===== src/rtl/cdma_lite_copy_if.sv =====
// AXI4-Lite write-only channel bundle (AW/W/B) between the CDMA
// programming master and the cdma_lite_copy register slave.
//   awaddr/awvalid/awready : write address (10-bit byte offset)
//   wdata/wvalid/wready    : write data (32-bit)
//   bresp/bvalid/bready    : write response (OKAY 2'b00 / SLVERR 2'b10)
interface cdma_lite_copy_if;
  logic [9:0]  awaddr;
  logic        awvalid;
  logic        awready;
  logic [31:0] wdata;
  logic        wvalid;
  logic        wready;
  logic [1:0]  bresp;
  logic        bvalid;
  logic        bready;

  modport master (
    output awaddr, awvalid, wdata, wvalid, bready,
    input  awready, wready, bresp, bvalid
  );

  modport slave (
    input  awaddr, awvalid, wdata, wvalid, bready,
    output awready, wready, bresp, bvalid
  );
endinterface


===== src/rtl/cdma_lite_copy.sv =====
// AXI4-Lite write-slave register file (SA/DA/BTT) plus word-copy engine.
// A write to BTT launches a memory-to-memory copy of BTT[BTT_W-1:2] words
// through a single-port memory with 1-cycle read latency.
//   clk, rst_n          : clock, synchronous active-low reset
//   bus (slave)         : AW/W/B write channels
//   mem_en/mem_we       : memory strobe / write select
//   mem_addr/mem_wdata  : word-aligned byte address / write data
//   mem_rdata           : read data, valid the cycle after a read strobe
//   busy                : copy in progress (stalls register writes)
//   copy_done           : one-cycle completion pulse
module cdma_lite_copy #(
  parameter int unsigned BTT_W = 23
) (
  input  logic              clk,
  input  logic              rst_n,
  cdma_lite_copy_if.slave   bus,
  output logic              mem_en,
  output logic              mem_we,
  output logic [31:0]       mem_addr,
  output logic [31:0]       mem_wdata,
  input  logic [31:0]       mem_rdata,
  output logic              busy,
  output logic              copy_done
);

  typedef enum logic [1:0] {IDLE, READ, WRITE, DONE} state_t;

  localparam logic [BTT_W-3:0] CNT_ONE = 1;

  state_t            state, state_nx;
  logic [31:2]       sa, da;
  logic [31:0]       src, dst;
  logic [BTT_W-3:0]  cnt;
  logic [BTT_W-3:0]  n_words;
  logic              accept, sel_sa, sel_da, sel_btt, start;
  logic              bvalid_q;
  logic [1:0]        bresp_q;

  assign accept  = bus.awvalid & bus.wvalid & ~busy & (~bus.bvalid | bus.bready);
  assign sel_sa  = (bus.awaddr == 10'h018);
  assign sel_da  = (bus.awaddr == 10'h020);
  assign sel_btt = (bus.awaddr == 10'h028);
  assign n_words = bus.wdata[BTT_W-1:2];
  assign start   = accept & sel_btt;

  assign bus.awready = accept;
  assign bus.wready  = accept;
  assign bus.bvalid  = bvalid_q;
  assign bus.bresp   = bresp_q;

  // SA/DA keep only the word-address bits. The BTT value itself is never
  // needed after launch: its word count is loaded straight into cnt.
  always_ff @(posedge clk) begin
    if (!rst_n) begin
      sa       <= '0;
      da       <= '0;
      bvalid_q <= 1'b0;
      bresp_q  <= 2'b00;
    end else begin
      if (accept) begin
        if (sel_sa) sa <= bus.wdata[31:2];
        if (sel_da) da <= bus.wdata[31:2];
        bvalid_q <= 1'b1;
        bresp_q  <= (sel_sa | sel_da | sel_btt) ? 2'b00 : 2'b10;
      end else if (bus.bready) begin
        bvalid_q <= 1'b0;
      end
    end
  end

  always_ff @(posedge clk) begin
    if (!rst_n) state <= IDLE;
    else        state <= state_nx;
  end

  always_comb begin
    state_nx = state;
    unique case (state)
      IDLE:  if (start) state_nx = (n_words != '0) ? READ : DONE;
      READ:  state_nx = WRITE;
      WRITE: state_nx = (cnt == CNT_ONE) ? DONE : READ;
      DONE:  state_nx = IDLE;
      default: state_nx = IDLE;
    endcase
  end

  always_ff @(posedge clk) begin
    if (!rst_n) begin
      src <= '0;
      dst <= '0;
      cnt <= '0;
    end else if (start) begin
      src <= {sa, 2'b00};
      dst <= {da, 2'b00};
      cnt <= n_words;
    end else if (state == WRITE) begin
      src <= src + 32'd4;
      dst <= dst + 32'd4;
      cnt <= cnt - 1'b1;
    end
  end

  always_comb begin
    busy      = (state != IDLE);
    mem_en    = 1'b0;
    mem_we    = 1'b0;
    mem_addr  = '0;
    mem_wdata = '0;
    copy_done = 1'b0;
    unique case (state)
      READ: begin
        mem_en   = 1'b1;
        mem_addr = src;
      end
      WRITE: begin
        mem_en    = 1'b1;
        mem_we    = 1'b1;
        mem_addr  = dst;
        mem_wdata = mem_rdata;
      end
      DONE:    copy_done = 1'b1;
      default: ;
    endcase
  end

endmodule


===== src/flat_wrapper.sv =====
// flat-port wrapper written by rule: the top's interface ports become plain ports
module cdma_lite_copy_flat 
#(
  parameter int unsigned BTT_W = 23
)
  (clk, rst_n, mem_en, mem_we, mem_addr, mem_wdata, mem_rdata, busy, copy_done, bus_awaddr, bus_awvalid, bus_wdata, bus_wvalid, bus_bready, bus_awready, bus_wready, bus_bresp, bus_bvalid);
  cdma_lite_copy_if bus_i ();
  input  logic clk;
  input  logic rst_n;
  output logic mem_en;
  output logic mem_we;
  output logic [31:0] mem_addr;
  output logic [31:0] mem_wdata;
  input  logic [31:0] mem_rdata;
  output logic busy;
  output logic copy_done;
  input wire logic [$bits(bus_i.awaddr)-1:0] bus_awaddr;
  input wire logic [$bits(bus_i.awvalid)-1:0] bus_awvalid;
  input wire logic [$bits(bus_i.wdata)-1:0] bus_wdata;
  input wire logic [$bits(bus_i.wvalid)-1:0] bus_wvalid;
  input wire logic [$bits(bus_i.bready)-1:0] bus_bready;
  output wire logic [$bits(bus_i.awready)-1:0] bus_awready;
  output wire logic [$bits(bus_i.wready)-1:0] bus_wready;
  output wire logic [$bits(bus_i.bresp)-1:0] bus_bresp;
  output wire logic [$bits(bus_i.bvalid)-1:0] bus_bvalid;
  assign bus_i.awaddr = bus_awaddr;
  assign bus_i.awvalid = bus_awvalid;
  assign bus_i.wdata = bus_wdata;
  assign bus_i.wvalid = bus_wvalid;
  assign bus_i.bready = bus_bready;
  assign bus_awready = bus_i.awready;
  assign bus_wready = bus_i.wready;
  assign bus_bresp = bus_i.bresp;
  assign bus_bvalid = bus_i.bvalid;
  cdma_lite_copy #(.BTT_W(BTT_W)) u_core (.clk(clk), .rst_n(rst_n), .bus(bus_i), .mem_en(mem_en), .mem_we(mem_we), .mem_addr(mem_addr), .mem_wdata(mem_wdata), .mem_rdata(mem_rdata), .busy(busy), .copy_done(copy_done));
endmodule

===== config.mk =====
export PLATFORM = ihp-sg13g2
export DESIGN_NAME = cdma_lite_copy_flat
export DESIGN_NICKNAME = d
export VERILOG_FILES = /design/src/rtl/cdma_lite_copy_if.sv /design/src/rtl/cdma_lite_copy.sv /design/src/flat_wrapper.sv
export SDC_FILE = /design/constraint.sdc
export NUM_CORES = 1
export LEC_CHECK = 0
export BUFFER_PORTS_ARGS = -buffer_cell sg13g2_buf_2
export CAP_MARGIN = 20
export CORE_ASPECT_RATIO = 0.8
export CORE_MARGIN = 20
export CORE_UTILIZATION = 45
export DETAILED_ROUTE_END_ITERATION = 8
export GPL_TIMING_DRIVEN = 0
export PLACE_DENSITY = 0.65
export SYNTH_ARGS = -nofsm -noshare
export SYNTH_HDL_FRONTEND = slang
export SYNTH_SLANG_ARGS = --single-unit

===== constraint.sdc =====
create_clock -name clk -period 1.77 [get_ports clk]
set_input_delay 0.177 -clock clk [delete_from_list [all_inputs] [get_ports clk]]
set_output_delay 0.177 -clock clk [all_outputs]
set_load 0.02 [all_outputs]

===== ihp-sg13g2_excerpts/config.mk =====
# From ihp-sg13g2/config.mk (excerpt)
# A value set with ?= is a default, which the design's own settings replace.
export DONT_USE_CELLS += \
sg13g2_lgcp_1 \
sg13g2_sighold \
sg13g2_slgcp_1 \
sg13g2_dfrbp_2
export MIN_ROUTING_LAYER    ?= Metal2
export MAX_ROUTING_LAYER    ?= Metal5

===== ihp-sg13g2_excerpts/tech.lef =====
# From ihp-sg13g2/lef/sg13g2_tech.lef (excerpt)
LAYER Metal1
  TYPE ROUTING ;
  DIRECTION HORIZONTAL ;
  PITCH 0.42 ;
  WIDTH 0.16 ;
END Metal1
LAYER Metal2
  TYPE ROUTING ;
  DIRECTION VERTICAL ;
  PITCH 0.48 ;
  WIDTH 0.20 ;
END Metal2
LAYER Metal3
  TYPE ROUTING ;
  DIRECTION HORIZONTAL ;
  PITCH 0.42 ;
  WIDTH 0.20 ;
END Metal3
LAYER Metal4
  TYPE ROUTING ;
  DIRECTION VERTICAL ;
  PITCH 0.48 ;
  WIDTH 0.20 ;
END Metal4
LAYER Metal5
  TYPE ROUTING ;
  DIRECTION HORIZONTAL ;
  PITCH 0.42 ;
  WIDTH 0.20 ;
END Metal5
# From ihp-sg13g2/lef/sg13g2_stdcell.lef (excerpt)
SITE CoreSite
  CLASS CORE ;
  SIZE 0.48 BY 3.78 ;
END CoreSite

===== ihp-sg13g2_excerpts/setRC.tcl =====
# From ihp-sg13g2/setRC.tcl (excerpt)
# kohm/um and pF/um, for estimates until the routed wires are extracted.
set_layer_rc -layer Metal2 -resistance 2.53519E-03 -capacitance 1.69121E-04
set_layer_rc -layer Metal3 -resistance 1.54329E-03 -capacitance 1.82832E-04
set_layer_rc -layer Metal4 -resistance 6.31424E-04 -capacitance 1.66454E-04
set_layer_rc -layer Metal5 -resistance 6.84051E-04 -capacitance 8.57431E-05
set_wire_rc -signal -resistance 2.07259E-03 -capacitance 1.73072E-04
set_wire_rc -clock -resistance 2.48603E-03 -capacitance 1.44812E-04

===== ihp-sg13g2_excerpts/cells.lib =====
/* Excerpt of the cell library that the flow read, with its values unchanged. Cells: for some kinds
   of gate, the type with the most instances after synthesis (run 1). It also covers part of the
   worst setup path after layout (run 1). Some of that path's arcs have their delay table, in full.
   The other tables are samples, cut to their first index points. Other cells, attributes and tables
   are omitted. */
/* ihp-sg13g2/lib/sg13g2_stdcell_typ_1p20V_25C.lib */
library (sg13g2_stdcell_typ_1p20V_25C) {
  delay_model : table_lookup;
  capacitive_load_unit (1,pf);
  leakage_power_unit : "1pW";
  time_unit : "1ns";
  voltage_unit : "1V";
  nom_temperature : 25;
  nom_voltage : 1.2;
  operating_conditions (sg13g2_stdcell_typ_1p20V_25C) {
    process : 1;
    temperature : 25;
    voltage : 1.2;
  }
  power_lut_template (POWER_7x7ds1) {
    variable_1 : input_transition_time;
    variable_2 : total_output_net_capacitance;
  }
  lu_table_template (TIMING_DELAY_7x7ds1) {
    variable_1 : input_net_transition;
    variable_2 : total_output_net_capacitance;
  }
  power_lut_template (passive_POWER_7x1ds1) {
    variable_1 : input_transition_time;
  }
  cell (sg13g2_a21oi_1) {
    area : 9.072;
    cell_leakage_power : 114.477;
    pin (Y) {
      direction : "output";
      function : "!((A1*A2)+B1)";
      max_capacitance : 0.3;
      internal_power () {
        related_pin : "B1";
        rise_power (POWER_7x7ds1) {
          index_1 ("0.0186, 0.0966, 0.174");
          index_2 ("0.001, 0.0234, 0.039");
          values ( \
            "0.00220478, 0.00264468, 0.0026041", \
            "0.00214634, 0.00240001, 0.00244723", \
            "0.00229774, 0.00232475, 0.00238325" \
          );
        }
      }
    }
    pin (A1) {
      direction : "input";
      capacitance : 0.00301392;
    }
    pin (A2) {
      direction : "input";
      capacitance : 0.00304949;
    }
    pin (B1) {
      direction : "input";
      capacitance : 0.00287829;
    }
  }
  cell (sg13g2_and2_1) {
    area : 9.072;
    pin (X) {
      direction : "output";
      function : "(A*B)";
      max_capacitance : 0.3;
      timing () {
        related_pin : "B";
        timing_sense : positive_unate;
        timing_type : combinational;
        cell_rise (TIMING_DELAY_7x7ds1) {
          index_1 ("0.0186, 0.0966, 0.174, 0.3294, 0.6408, 1.263, 2.5074");
          index_2 ("0.001, 0.0234, 0.039, 0.0648, 0.108, 0.18, 0.3");
          values ( \
            "0.0708644, 0.139707, 0.183297, 0.254913, 0.374553, 0.573992, 0.906072", \
            "0.101782, 0.171414, 0.21506, 0.286705, 0.406499, 0.60576, 0.938076", \
            "0.12286, 0.19369, 0.237393, 0.309169, 0.428788, 0.628273, 0.960245", \
            "0.153264, 0.226618, 0.270243, 0.341977, 0.461873, 0.661303, 0.993491", \
            "0.194895, 0.275986, 0.319144, 0.390797, 0.510158, 0.709518, 1.04161", \
            "0.249501, 0.343695, 0.388548, 0.460117, 0.57928, 0.778562, 1.11102", \
            "0.321032, 0.436225, 0.485923, 0.559083, 0.679413, 0.879465, 1.2122" \
          );
        }
      }
    }
    pin (A) {
      direction : "input";
      capacitance : 0.00254256;
    }
    pin (B) {
      direction : "input";
      capacitance : 0.00253612;
    }
  }
  cell (sg13g2_buf_8) {
    area : 23.5872;
    pin (X) {
      direction : "output";
      function : "A";
      max_capacitance : 2.4;
      timing () {
        related_pin : "A";
        timing_sense : positive_unate;
        timing_type : combinational;
        cell_fall (TIMING_DELAY_7x7ds1) {
          index_1 ("0.0186, 0.0966, 0.174, 0.3294, 0.6408, 1.263, 2.5074");
          index_2 ("0.001, 0.1872, 0.312, 0.5184, 0.864, 1.44, 2.4");
          values ( \
            "0.0630408, 0.128584, 0.164302, 0.222447, 0.319423, 0.480942, 0.749679", \
            "0.100198, 0.166951, 0.202729, 0.260967, 0.357986, 0.519298, 0.787991", \
            "0.124937, 0.193854, 0.229647, 0.287936, 0.384826, 0.546217, 0.814808", \
            "0.160674, 0.234479, 0.270332, 0.328381, 0.425315, 0.58644, 0.855168", \
            "0.209615, 0.292884, 0.329405, 0.386781, 0.483137, 0.643491, 0.912004", \
            "0.270826, 0.368124, 0.405768, 0.465241, 0.5607, 0.720198, 0.98756", \
            "0.347584, 0.465706, 0.509064, 0.569767, 0.666411, 0.82741, 1.09411" \
          );
        }
      }
    }
    pin (A) {
      direction : "input";
      capacitance : 0.00856578;
    }
  }
  cell (sg13g2_dfrbpq_1) {
    area : 48.9888;
    cell_leakage_power : 510.516;
    pin (Q) {
      direction : "output";
      function : "IQ";
      max_capacitance : 0.3;
    }
    pin (CLK) {
      direction : "input";
      capacitance : 0.00276968;
      internal_power () {
        rise_power (passive_POWER_7x1ds1) {
          index_1 ("0.0186, 0.0966, 0.174");
          values ( \
            "0.0110468, 0.0106605, 0.0106869" \
          );
        }
      }
    }
    pin (D) {
      direction : "input";
      capacitance : 0.00141962;
    }
    pin (RESET_B) {
      direction : "input";
      capacitance : 0.00508666;
    }
    ff (IQ,IQN) {
      clear : "RESET_B'";
      clocked_on : "CLK";
      next_state : "D";
    }
  }
  cell (sg13g2_dfrbpq_2) {
    area : 50.8032;
    pin (Q) {
      direction : "output";
      function : "IQ";
      max_capacitance : 0.6;
      timing () {
        related_pin : "CLK";
        timing_sense : non_unate;
        timing_type : rising_edge;
        cell_fall (TIMING_DELAY_7x7ds1) {
          index_1 ("0.0186, 0.0966, 0.174, 0.3294, 0.6408, 1.263, 2.5074");
          index_2 ("0.001, 0.0468, 0.078, 0.1296, 0.216, 0.36, 0.6");
          values ( \
            "0.166796, 0.229169, 0.264228, 0.321604, 0.417295, 0.576601, 0.841756", \
            "0.204373, 0.266674, 0.301771, 0.359087, 0.454836, 0.614001, 0.879566", \
            "0.229688, 0.291984, 0.327085, 0.384473, 0.480137, 0.639458, 0.904642", \
            "0.266348, 0.328652, 0.363775, 0.42114, 0.516847, 0.676008, 0.941281", \
            "0.317347, 0.379652, 0.414753, 0.472102, 0.567793, 0.727, 0.992259", \
            "0.386113, 0.448498, 0.483598, 0.540978, 0.636648, 0.795895, 1.06114", \
            "0.47277, 0.535037, 0.570129, 0.627507, 0.723248, 0.882508, 1.14765" \
          );
        }
      }
    }
    pin (CLK) {
      direction : "input";
      capacitance : 0.00277906;
    }
    pin (D) {
      direction : "input";
      capacitance : 0.00142328;
    }
    pin (RESET_B) {
      direction : "input";
      capacitance : 0.00513072;
    }
    ff (IQ,IQN) {
      clear : "RESET_B'";
      clocked_on : "CLK";
      next_state : "D";
    }
  }
  cell (sg13g2_inv_1) {
    area : 5.4432;
    cell_leakage_power : 63.0032;
    pin (Y) {
      direction : "output";
      function : "!(A)";
      max_capacitance : 0.3;
    }
    pin (A) {
      direction : "input";
      capacitance : 0.00286745;
    }
  }
  cell (sg13g2_nand2_1) {
    area : 7.2576;
    cell_leakage_power : 81.2456;
    pin (Y) {
      direction : "output";
      function : "!(A*B)";
      max_capacitance : 0.3;
    }
    pin (A) {
      direction : "input";
      capacitance : 0.00288593;
    }
    pin (B) {
      direction : "input";
      capacitance : 0.00297812;
    }
  }
  cell (sg13g2_nor2_1) {
    area : 7.2576;
    cell_leakage_power : 82.9235;
    pin (Y) {
      direction : "output";
      function : "!(A+B)";
      max_capacitance : 0.3;
    }
    pin (A) {
      direction : "input";
      capacitance : 0.00304068;
    }
    pin (B) {
      direction : "input";
      capacitance : 0.00291906;
    }
  }
}

# ---- Use of the excerpt's cells after synthesis (run 1)
# cell n total_area_um2
set synth_cell_usage {}
lappend synth_cell_usage {dfrbpq_1 145 7103.4}
lappend synth_cell_usage {a21oi_1 132 1197.5}
lappend synth_cell_usage {nand2_1 86 624.2}
lappend synth_cell_usage {inv_1 59 321.1}
lappend synth_cell_usage {nor2_1 50 362.9}
lappend synth_cell_usage {and2_1 43 390.1}
lappend synth_cell_usage {buf_8 12 283.0}
lappend synth_cell_usage {{types not in the excerpt (30)} 515 5385.1}
lappend synth_cell_usage {total 1042 15667.3}

# ---- Slew, load and delay along the final worst setup path (run 1)
# With extracted wires. A load is pins plus wire; the timer also models wire resistance, so a delay can differ from the table's value at that load.
dict set report layout_path_start {
  path_kind {flip-flop to output port}
  launch_clock_arrival_ns 0.3686
}
# cell arc edges wire_delay_in_ns input_transition_ns fanout load_cap_pF arc_delay_ns out_arrival_ns
set layout_arcs {}
lappend layout_arcs {dfrbpq_2 CLK->Q rise->fall 0.0000 0.0249 1 0.0102 0.1824 0.5510}
lappend layout_arcs {buf_8 A->X fall->fall 0.0001 0.0294 8 0.0532 0.0859 0.6370}
lappend layout_arcs {nand2b_1 A_N->Y fall->fall 0.0008 0.0345 1 0.0103 0.1091 0.7469}
lappend layout_arcs {buf_8 A->X fall->fall 0.0001 0.0724 2 0.0487 0.1056 0.8526}
lappend layout_arcs {inv_16 A->Y fall->rise 0.0003 0.0340 8 0.0869 0.0384 0.8913}
lappend layout_arcs {buf_16 A->X rise->rise 0.0005 0.0323 3 0.0518 0.0725 0.9642}
lappend layout_arcs {buf_16 A->X rise->rise 0.0004 0.0267 8 0.0789 0.0745 1.0391}
lappend layout_arcs {buf_8 A->X rise->rise 0.0006 0.0325 3 0.0337 0.0752 1.1149}
lappend layout_arcs {buf_16 A->X rise->rise 0.0006 0.0298 8 0.0602 0.0728 1.1882}
lappend layout_arcs {buf_8 A->X rise->rise 0.0006 0.0284 3 0.0200 0.0681 1.2569}
lappend layout_arcs {buf_8 A->X rise->rise 0.0001 0.0235 8 0.0284 0.0689 1.3259}
lappend layout_arcs {and2_1 B->X rise->rise 0.0001 0.0270 1 0.0050 0.0864 1.4124}
lappend layout_arcs {buf_2 A->X rise->rise 0.0000 0.0331 1 0.0255 0.1004 1.5128}
dict set report layout_capture {
  t_arrival_ns 1.5133
  required_time_ns 1.5930
  slack_ns 0.0797
}

==> impl_metrics.toml, run 1 <==
[route]
via_count = 8876
drt_wl_total_mm = 45.22
vias_per_cell = 5.985
route.metal3.wl_mm = 22.83
drt_iter0_markers = 524
dr.pass1.iters = 5
post_drt_wl_per_cell_um = 30.49
drc = 0
postRouteAntennaNets = 0
metal4_length_mm = 1.517
wl_metal2_mm = 20.63

[worst_setup_path]
required_ns = 1.59
end_kind = "output pin"
cp_max_fo = 8
worstSetupPathType = "flip-flop to output pin"
ff2ff_path_depth = 13
timing.rr.start = "u_core.state[1]$_SDFFE_PN0P_"
startpoint = "u_core.state[0]$_SDFFE_PN0P_"
cp-start-kind = "flip-flop"
arrival_ns = 1.51

[sta]
timing.hold.ws_ns = 0.01874
tightest_slew_ns = 0.3992
max_freq_ghz = 0.5916
rsz0062_at_grt = "true"
setup_tns_ns = 0
relSlewSlack_pct = 84.08
period_needed_ns = 1.690
setup_viol = 0
drv_slew = 0
hold_violations = 0
setup_ws_ns = 0.07970
finClkSkew_ns = 0.006657
fanout_violations = 1
period_share_pct = 95.50

[synth]
synth.distinct_cells = 37
synth_area_um2 = 15670
synth_seq_cells = 145
synth.area.top_cells = "dfrbpq_1 45%, a21oi_1 7.6%, nand2_1 4.0%, nand2b_1 3.7%, a22oi_1 3.4%"
yosys.cell_count.top_type = "dfrbpq_1"
synth.top_cells.by_count = "145 x dfrbpq_1, 132 x a21oi_1, 86 x nand2_1"
synth_top_cell_by_area = "dfrbpq_1"
synth_top_area_share_pct = 45.34
synth_area_per_cell_um2 = 15.04
syn-instance-count = 1042
synth-warning-count = 1
synthFlopType = "dfrbpq_1"
seq_area_frac_synth_pct = 45.34

[grt]
grt_pass1_vias = 9038
grt_antenna_before_repair = 0
grt_start_max_net_pins = 17
grt_pass1_wl_mm = 65.89
grtUsageTotal_pct = 11.51
gr-total-overflow = 0

[die]
core_um2 = 33860
start_util_pct = 46.28
die_w_um = 248.6
num_rows = 43
die_area_um2 = 51440
ios = 152
die_h_um = 206.9
tap-cell-count = 0

[clocking]
clock_latency_ns = 0.37
cts_tree = "done"
root_buffer = "buf_8"
clkTransAtPathRegs_ns = 0.03
cts_max_path_buffers = 3
clock-sinks = 145
cts.htree.levels = 5
cts_buffers = 49

[power]
power.leakage_nw = 936.1
pwr_density_cell_nw_per_um2 = 412.4
ir_drop_uv = 6615

[final_layout]
fin_util_pct = 61.87
syn_to_final_growth_pct = 33.70
num-fill-cells = 1817
design_area_um2 = 20950
nNetsFinal = 1549
drive_above_1_share_pct = 21.11
antennaDiodeCount = 0

[hold_path]
hp-start = "bus_wdata[21]"
holdCritPathClass = "primary input to flip-flop"
whs_path_depth = 3

[place]
dp_slack_ns = -0.4611
routabilityCongestion = 0.6015
io_buffers = 145
place_area_um2 = 18530
dp_hpwl_mm = 35.76

[run_status]
outcome = "finished with violations"
violations = "max-fanout violations"

[run]
drv_cap = 0
-- worst paths after layout --
path / endpoint / slack (ns)
hold reg to reg: u_core.cnt[12]$_SDFFE_PN0P_ / 0.30
hold / removal: u_core.sa[21]$_SDFFE_PN0P_ / 0.02
setup / recovery: mem_wdata[11] / 0.08
setup reg to reg: u_core.dst[16]$_SDFFE_PN0P_ / 0.09
-- flip-flops by register name, summed over array words and instances (netlist names) --
register	flops
u_core.bus.bresp	1
u_core.bus.bvalid	1
u_core.cnt	21
u_core.da	30
u_core.dst	30
u_core.sa	30
u_core.src	30
u_core.state	2
-- cells in the final DEF, fill, tap and decap left out, types with 53 or more instances in the layout --
| cell type | instances |
|---|---|
| buf_1 | 76 |
| nand2_1 | 86 |
| dfrbpq_1 | 144 |
| a21oi_1 | 131 |
| nand3_1 | 53 |
| nand2b_1 | 64 |
| buf_8 | 66 |
| buf_2 | 199 |
| inv_1 | 74 |
| tiehi | 145 |
-- through the flow --
step | cells | power [W]
after floorplan | 1188 | 0.004569
after detailed placement | 1400 | 0.004695
after CTS | 1482 | 0.008626
after global placement | 1333 | 0.004682
after global routing | 1483 | 0.008821
final | 1483 | 0.008640
-- power breakdown --
part	internal [W]	total (W)	switching (W)
Sequential	0.00444	0.00444	0.00000113
Clock	0.00270	0.00395	0.00125
Combinational	0.0000911	0.000245	0.000154
-- what timing repair did --
| item | 4_1_cts | 5_1_grt |
|---|---|---|
| hold endpoints to repair | 25 | 0 |
| cloned | 0 | 0 |
| setup endpoints to repair | 195 | 152 |
| setup buffers | 3 | 1 |
| pin swaps | 4 | 9 |
| resized for setup | 54 | 41 |
| hold buffers | 15 | 0 |
-- metal layers --
metal / GRT usage [%] / share of wire [%] / vias to the layer above
Metal5: 0 / 0.54 / -
Metal4: 0.1124 / 3.4 / 25
Metal3: 21.11 / 50 / 301
Metal2: 25.20 / 46 / 4096
Metal1: - / - / 4454
-- worst max-delay path, cell delays in order (launching register included) --
cell	delay (ns)
dfrbpq_2	0.18
buf_8	0.09
nand2b_1	0.11
buf_8	0.11
inv_16	0.04
buf_16	0.07
buf_16	0.07
buf_8	0.08
buf_16	0.07
buf_8	0.07
buf_8	0.07
and2_1	0.09
buf_2	0.10
-- cells by family (layout without fill, tap and decap cells) --
| kind of cell | count (synthesis) | in the layout | share of synthesized area, % |
|---|---|---|---|
| xor+xnor | 37 | 37 | 3.428 |
| other cells | 2 | 148 | 0.09265 |
| flops | 145 | 145 | 45.34 |
| buf+inv | 169 | 464 | 9.531 |
| simple gates | 463 | 463 | 27.55 |
| compound gates | 220 | 220 | 13.36 |
| mux | 6 | 6 | 0.6948 |
-- cell type report --
type                            count  area [µm²]  area share [%]
Clock buffer                       49        1504           7.180
Clock inverter                     15       81.65          0.3897
Tie cell                          148        1074           5.127
Buffer                            108        1325           6.323
Timing Repair Buffer              231        2411           11.51
Inverter                           61       366.5           1.750
Sequential cell                   145        7105           33.92
Multi-Input combinational cell    726        7082           33.80
(Power assumes the default switching activity.)
==> run 2: changes to the inputs <==
- CTS_CLUSTER_DIAMETER: default -> 100
- REMOVE_ABC_BUFFERS: default -> 1
==> impl_metrics.toml, run 2 (same netlist as run 1, synthesis figures left out) <==
[worst_setup_path]
worstSetupPathType = "flip-flop to flip-flop"
r2r_setup_slack_ns = 0.12
cpPeakStageDelay_ns = 0.22
cp_cell_sequence = "buf_8 > nor2_1 > nand4_1 > buf_4 > buf_4 > nor3_2 > buf_4 > buf_2 > nand3_1 > nand4_1"
cp_common_cell = "buf_4"
arrival_ns = 1.89
critPathSlowestCell = "dfrbpq_2"
timing.rr.start = "u_core.state[0]$_SDFFE_PN0P_"
end_kind = "flip-flop"
cp-start-kind = "flip-flop"
ff2ff_path_depth = 10
startpoint = "u_core.state[0]$_SDFFE_PN0P_"
required_ns = 2.01
cp_max_fo = 8
r2r-end = "u_core.src[30]$_SDFFE_PN0P_"
critPathCapture = "u_core.src[30]$_SDFFE_PN0P_"

[grt]
grt_pass1_wl_mm = 59.36
grt_antenna_before_repair = 0
gr-total-overflow = 0
grtUsageTotal_pct = 10.04
grt_start_max_net_pins = 17
grt_pass1_vias = 8501

[place]
io_buffers = 146
dp_slack_ns = -0.8228
routabilityCongestion = 0.6151
dp_hpwl_mm = 30.43
dp.cells = 1333

[final_layout]
fin_cells = 1436
antennaDiodeCount = 0
nNetsFinal = 1502
layout_common_cells = "176 x buf_2, 145 x tiehi, 143 x dfrbpq_1, 132 x a21oi_1, 86 x nand2_1"
layout_commonest_cell = "buf_2"
syn_to_final_growth_pct = 28.61
drive_above_1_share_pct = 18.94

[power]
p_switching_w = 0.001359
pwr-share-clk_pct = 45.6
pwr_density_cell_nw_per_um2 = 426.6
power.leakage_nw = 965.0
ir_drop_uv = 14830
p_int_w = 0.007237
pwr-share-comb_pct = 2.7
power.total_w = 0.008597
seqPwrFrac_pct = 51.7
switching_share_pct = 15.81

[route]
vias_per_cell = 5.867
drt_wl_total_mm = 39.61
postRouteAntennaNets = 0
dr.pass1.iters = 5
drt_iter0_markers = 556
post_drt_wl_per_cell_um = 27.58
drc = 0
via_count = 8425

[sta]
period_share_pct = 93.35
period_needed_ns = 1.652
rsz0062_at_grt = "true"
setup_viol = 0
finClkSkew_ns = 0.004360
fanout_violations = 1
max_freq_ghz = 0.6052
tightest_slew_ns = 0.4083
setup_ws_ns = 0.1176
timing.hold.ws_ns = 0.02340
hold_violations = 0
drv_slew = 0
relSlewSlack_pct = 83.71

[clocking]
cts_tree = "done"
clkTransAtPathRegs_ns = 0.03
root_buffer = "buf_8"
cts.htree.levels = 5
clock-sinks = 145
cts_buffers = 49
clock_latency_ns = 0.37
cts_max_path_buffers = 3

[die]
num_rows = 43
die_w_um = 248.6
die_h_um = 206.9
start_util_pct = 46.28
tap-cell-count = 0
ios = 152
core_um2 = 33860
die_area_um2 = 51440

[hold_path]
holdCritPathClass = "primary input to flip-flop"

[run]
drv_cap = 0

[run_status]
violations = "max-fanout violations"
outcome = "finished with violations"
==> run 2: changes by cell type in the layout (fill, tap and decap cells not counted), sizes merged <==
cell / delta
buf: -53
dlygate4sd3: +6
==> run 2: worst min path at each step <==
stage                                      from  cells after the start                          endpoint
global placement    u_core.cnt[12]$_SDFFE_PN0P_                      2       u_core.cnt[12]$_SDFFE_PN0P_
global route                       bus_wdata[2]                      3         u_core.sa[2]$_SDFFE_PN0P_
finish                            bus_wdata[12]                      3        u_core.sa[12]$_SDFFE_PN0P_
floorplan                                 rst_n                      2  u_core.bus.bresp[1]$_SDFFE_PN0P_
CTS                               bus_wdata[12]                      3        u_core.da[12]$_SDFFE_PN0P_
detailed placement   u_core.sa[25]$_SDFFE_PN0P_                      2        u_core.sa[25]$_SDFFE_PN0P_
==> run 2: layout make-up <==
type | count | area [µm²]
fill | 1869 | 13710
clock buffer | 49 | 1504
clock inverter | 15 | 81.65
sequential | 145 | 7107
multi-input combinational | 726 | 7122
inverter | 61 | 342.9
tie | 148 | 1074
timing repair buffer | 292 | 2921
==> run 2: per-layer routing <==
metal   GRT usage [%]  routed length, µm  vias to the layer above
Metal5              0                  0                        -
Metal4              0               1369                        0
Metal3          18.02              19680                      230
Metal2          22.60              18560                     3848
Metal1              -                  -                     4347
==> run 2: through the flow <==
step                util (%)  setup TNS, ns  instance area (µm²)
floorplan                  -        -136.11                15570
global placement       49.91        -437.07                16900
detailed placement     52.20         -31.35                17680
CTS                    58.74      -0.004633                19890
global route           59.52       -0.02301                20150
finish                 59.52              0                20150
==> run 2: power groups by stage <==
stage | Sequential, W | Combinational [W] | Clock [W]
detailed placement | 0.00448 | 0.000195 | 0
CTS | 0.00444 | 0.000225 | 0.00393
floorplan | 0.00448 | 0.0000647 | 0
global placement | 0.00448 | 0.000176 | 0
finish | 0.00444 | 0.000234 | 0.00392
global route | 0.00444 | 0.000257 | 0.00410
==> run 2: timing repair <==
item / 4_1_cts / 5_1_grt
hold endpoints to repair: 37 / 0
gates resized for setup: 44 / 46
hold buffers: 21 / 0
setup endpoints to repair: 179 / 140
pin swaps: 5 / 5
setup buffers: 16 / 9
==> run 2: critical path, delay by kind of cell (launching register included) <==
kind / cells / cell delay, ns
AND/OR/NAND/NOR: 5 / 0.67
buffers and inverters: 5 / 0.62
flip-flops: 1 / 0.22
==> run 3: changes to the inputs <==
- clock period: 1.77 -> 1.8 ns (I/O delays scaled with it)
==> impl_metrics.toml, run 3 (same netlist as run 1, synthesis figures left out) <==
[run_status]
outcome = "finished with violations"
violations = "max-fanout violations"

[final_layout]
fin_cells = 1434
nNetsFinal = 1500
antennaDiodeCount = 0
layout_common_cells = "171 x buf_2, 145 x tiehi, 143 x dfrbpq_1, 131 x a21oi_1, 86 x nand2_1"
regArea_um2 = 7107
syn_to_final_growth_pct = 27.86
num-fill-cells = 1879
drive_above_1_share_pct = 18.20
layout_commonest_cell = "buf_2"
multi_input_area_um2 = 7111

[grt]
grt_antenna_before_repair = 0
grt_start_max_net_pins = 17
grtUsageTotal_pct = 10.03
grt_pass1_wl_mm = 59.35
grt_pass1_vias = 8489
gr-total-overflow = 0

[sta]
timing.hold.ws_ns = 0.02350
relSlewSlack_pct = 81.95
rsz0062_at_grt = "false"
period_share_pct = 93.09
period_needed_ns = 1.676
tightest_slew_ns = 0.4525
setup_tns_ns = 0
max_freq_ghz = 0.5968
finClkSkew_ns = 0.005309
hold_violations = 0
fanout_violations = 1
drv_slew = 0
setup_viol = 0

[route]
post_drt_wl_per_cell_um = 27.49
route.metal3.wl_mm = 19.63
drt_iter0_markers = 539
vias_per_cell = 5.863
via_count = 8407
drc = 0
dr.pass1.iters = 5
postRouteAntennaNets = 0
drt_wl_total_mm = 39.42
metal4_length_mm = 1.390
wl_metal2_mm = 18.40

[power]
power.total_w = 0.008455
ir_drop_uv = 8168
power.leakage_nw = 967.3
pwr_density_cell_nw_per_um2 = 422.0

[worst_setup_path]
end_kind = "output pin"
required_ns = 1.62
arrival_ns = 1.50
ff2ff_path_depth = 12
r2r-end = "u_core.cnt[16]$_SDFFE_PN0P_"
timing.rr.start = "u_core.state[0]$_SDFFE_PN0P_"
cp_max_fo = 8
cp-start-kind = "flip-flop"
r2r_setup_slack_ns = 0.14
worstSetupPathType = "flip-flop to output pin"

[clocking]
root_buffer = "buf_8"
cts_tree = "done"
clock-sinks = 145
clkTransAtPathRegs_ns = 0.03
cts_buffers = 49
cts_max_path_buffers = 3
clock_latency_ns = 0.37
cts.htree.levels = 5

[run]
drv_cap = 0

[die]
core_um2 = 33860
die_w_um = 248.6
tap-cell-count = 0
die_area_um2 = 51440
num_rows = 43
start_util_pct = 46.28
die_h_um = 206.9
ios = 152

[hold_path]
holdCritPathClass = "primary input to flip-flop"
whs_endpoint = "u_core.da[6]$_SDFFE_PN0P_"
whs_path_depth = 3
hp-start = "bus_wdata[6]"

[place]
dp_hpwl_mm = 30.43
dp.cells = 1333
io_buffers = 146
routabilityCongestion = 0.6151
==> run 3: cell types whose count changed in the layout (fill, tap and decap cells not counted), moves of 2 or more <==
cell           delta
buf_2             -5
buf_8             -4
buf_1             +9
dlygate4sd3_1     -2
==> run 3: routing by layer <==
| layer | vias to the layer above | share of wire, % | track usage [%] |
|---|---|---|---|
| Metal1 | 4332 | - | - |
| Metal2 | 3833 | 47 | 22.60 |
| Metal3 | 242 | 50 | 17.98 |
| Metal4 | 0 | 3.5 | 0 |
| Metal5 | - | 0 | 0 |
==> run 3: area by class of cell <==
| cell class | instances | area share, % |
|---|---|---|
| multi-input cells | 726 | 35.49 |
| flip-flops and latches | 145 | 35.47 |
| repair buffers | 290 | 14.05 |
| clock buffers | 49 | 7.508 |
| tie cells | 148 | 5.361 |
| inverters | 61 | 1.712 |
| clock inverters | 15 | 0.4075 |
==> run 3: how the worst max path moves through the flow <==
stage,from,end,slack (ns),cells after the start
after floorplan,u_core.state[1]$_SDFFE_PN0P_,u_core.da[10]$_SDFFE_PN0P_,-1.44,5
after global placement,u_core.state[1]$_SDFFE_PN0P_,u_core.da[4]$_SDFFE_PN0P_,-3.49,5
after detailed placement,u_core.state[1]$_SDFFE_PN0P_,u_core.cnt[16]$_SDFFE_PN0P_,-0.79,13
after CTS,u_core.state[1]$_SDFFE_PN0P_,mem_addr[26],0.002,11
after global routing,u_core.state[0]$_SDFFE_PN0P_,mem_addr[26],0.0004,11
final,u_core.state[0]$_SDFFE_PN0P_,mem_addr[15],0.12,10
==> run 3: critical path, stage by stage, from the launching register on <==
cell,delay (ns)
dfrbpq_2,0.23
nand2b_2,0.12
buf_4,0.10
buf_8,0.07
inv_4,0.05
buf_8,0.09
buf_4,0.10
buf_8,0.09
a22oi_1,0.12
inv_1,0.05
buf_2,0.10
==> run 3: timing repair <==
item	in CTS	in global routing
gates resized for setup	42	33
pin swaps	4	4
hold endpoints to repair	32	0
hold buffers	19	0
setup buffers	14	8
endpoints found under the setup margin	176	125
==> run 3: per-stage QoR <==
| stage | setup slack (ns) | utilization (%) | cell area [µm²] |
|---|---|---|---|
| finish | 0.1244 | 59.17 | 20030 |
| global route | 0.0004408 | 59.17 | 20030 |
| CTS | 0.001562 | 58.64 | 19860 |
| detailed placement | -0.7928 | 52.20 | 17680 |
| global placement | -3.487 | 49.91 | 16900 |
| floorplan | -1.440 | - | 15570 |
==> run 3: report_power, final <==
part / switching [W] / internal (W)
sequential: 0.00000118 / 0.00437
combinational: 0.000139 / 0.0000859
clock: 0.00120 / 0.00266
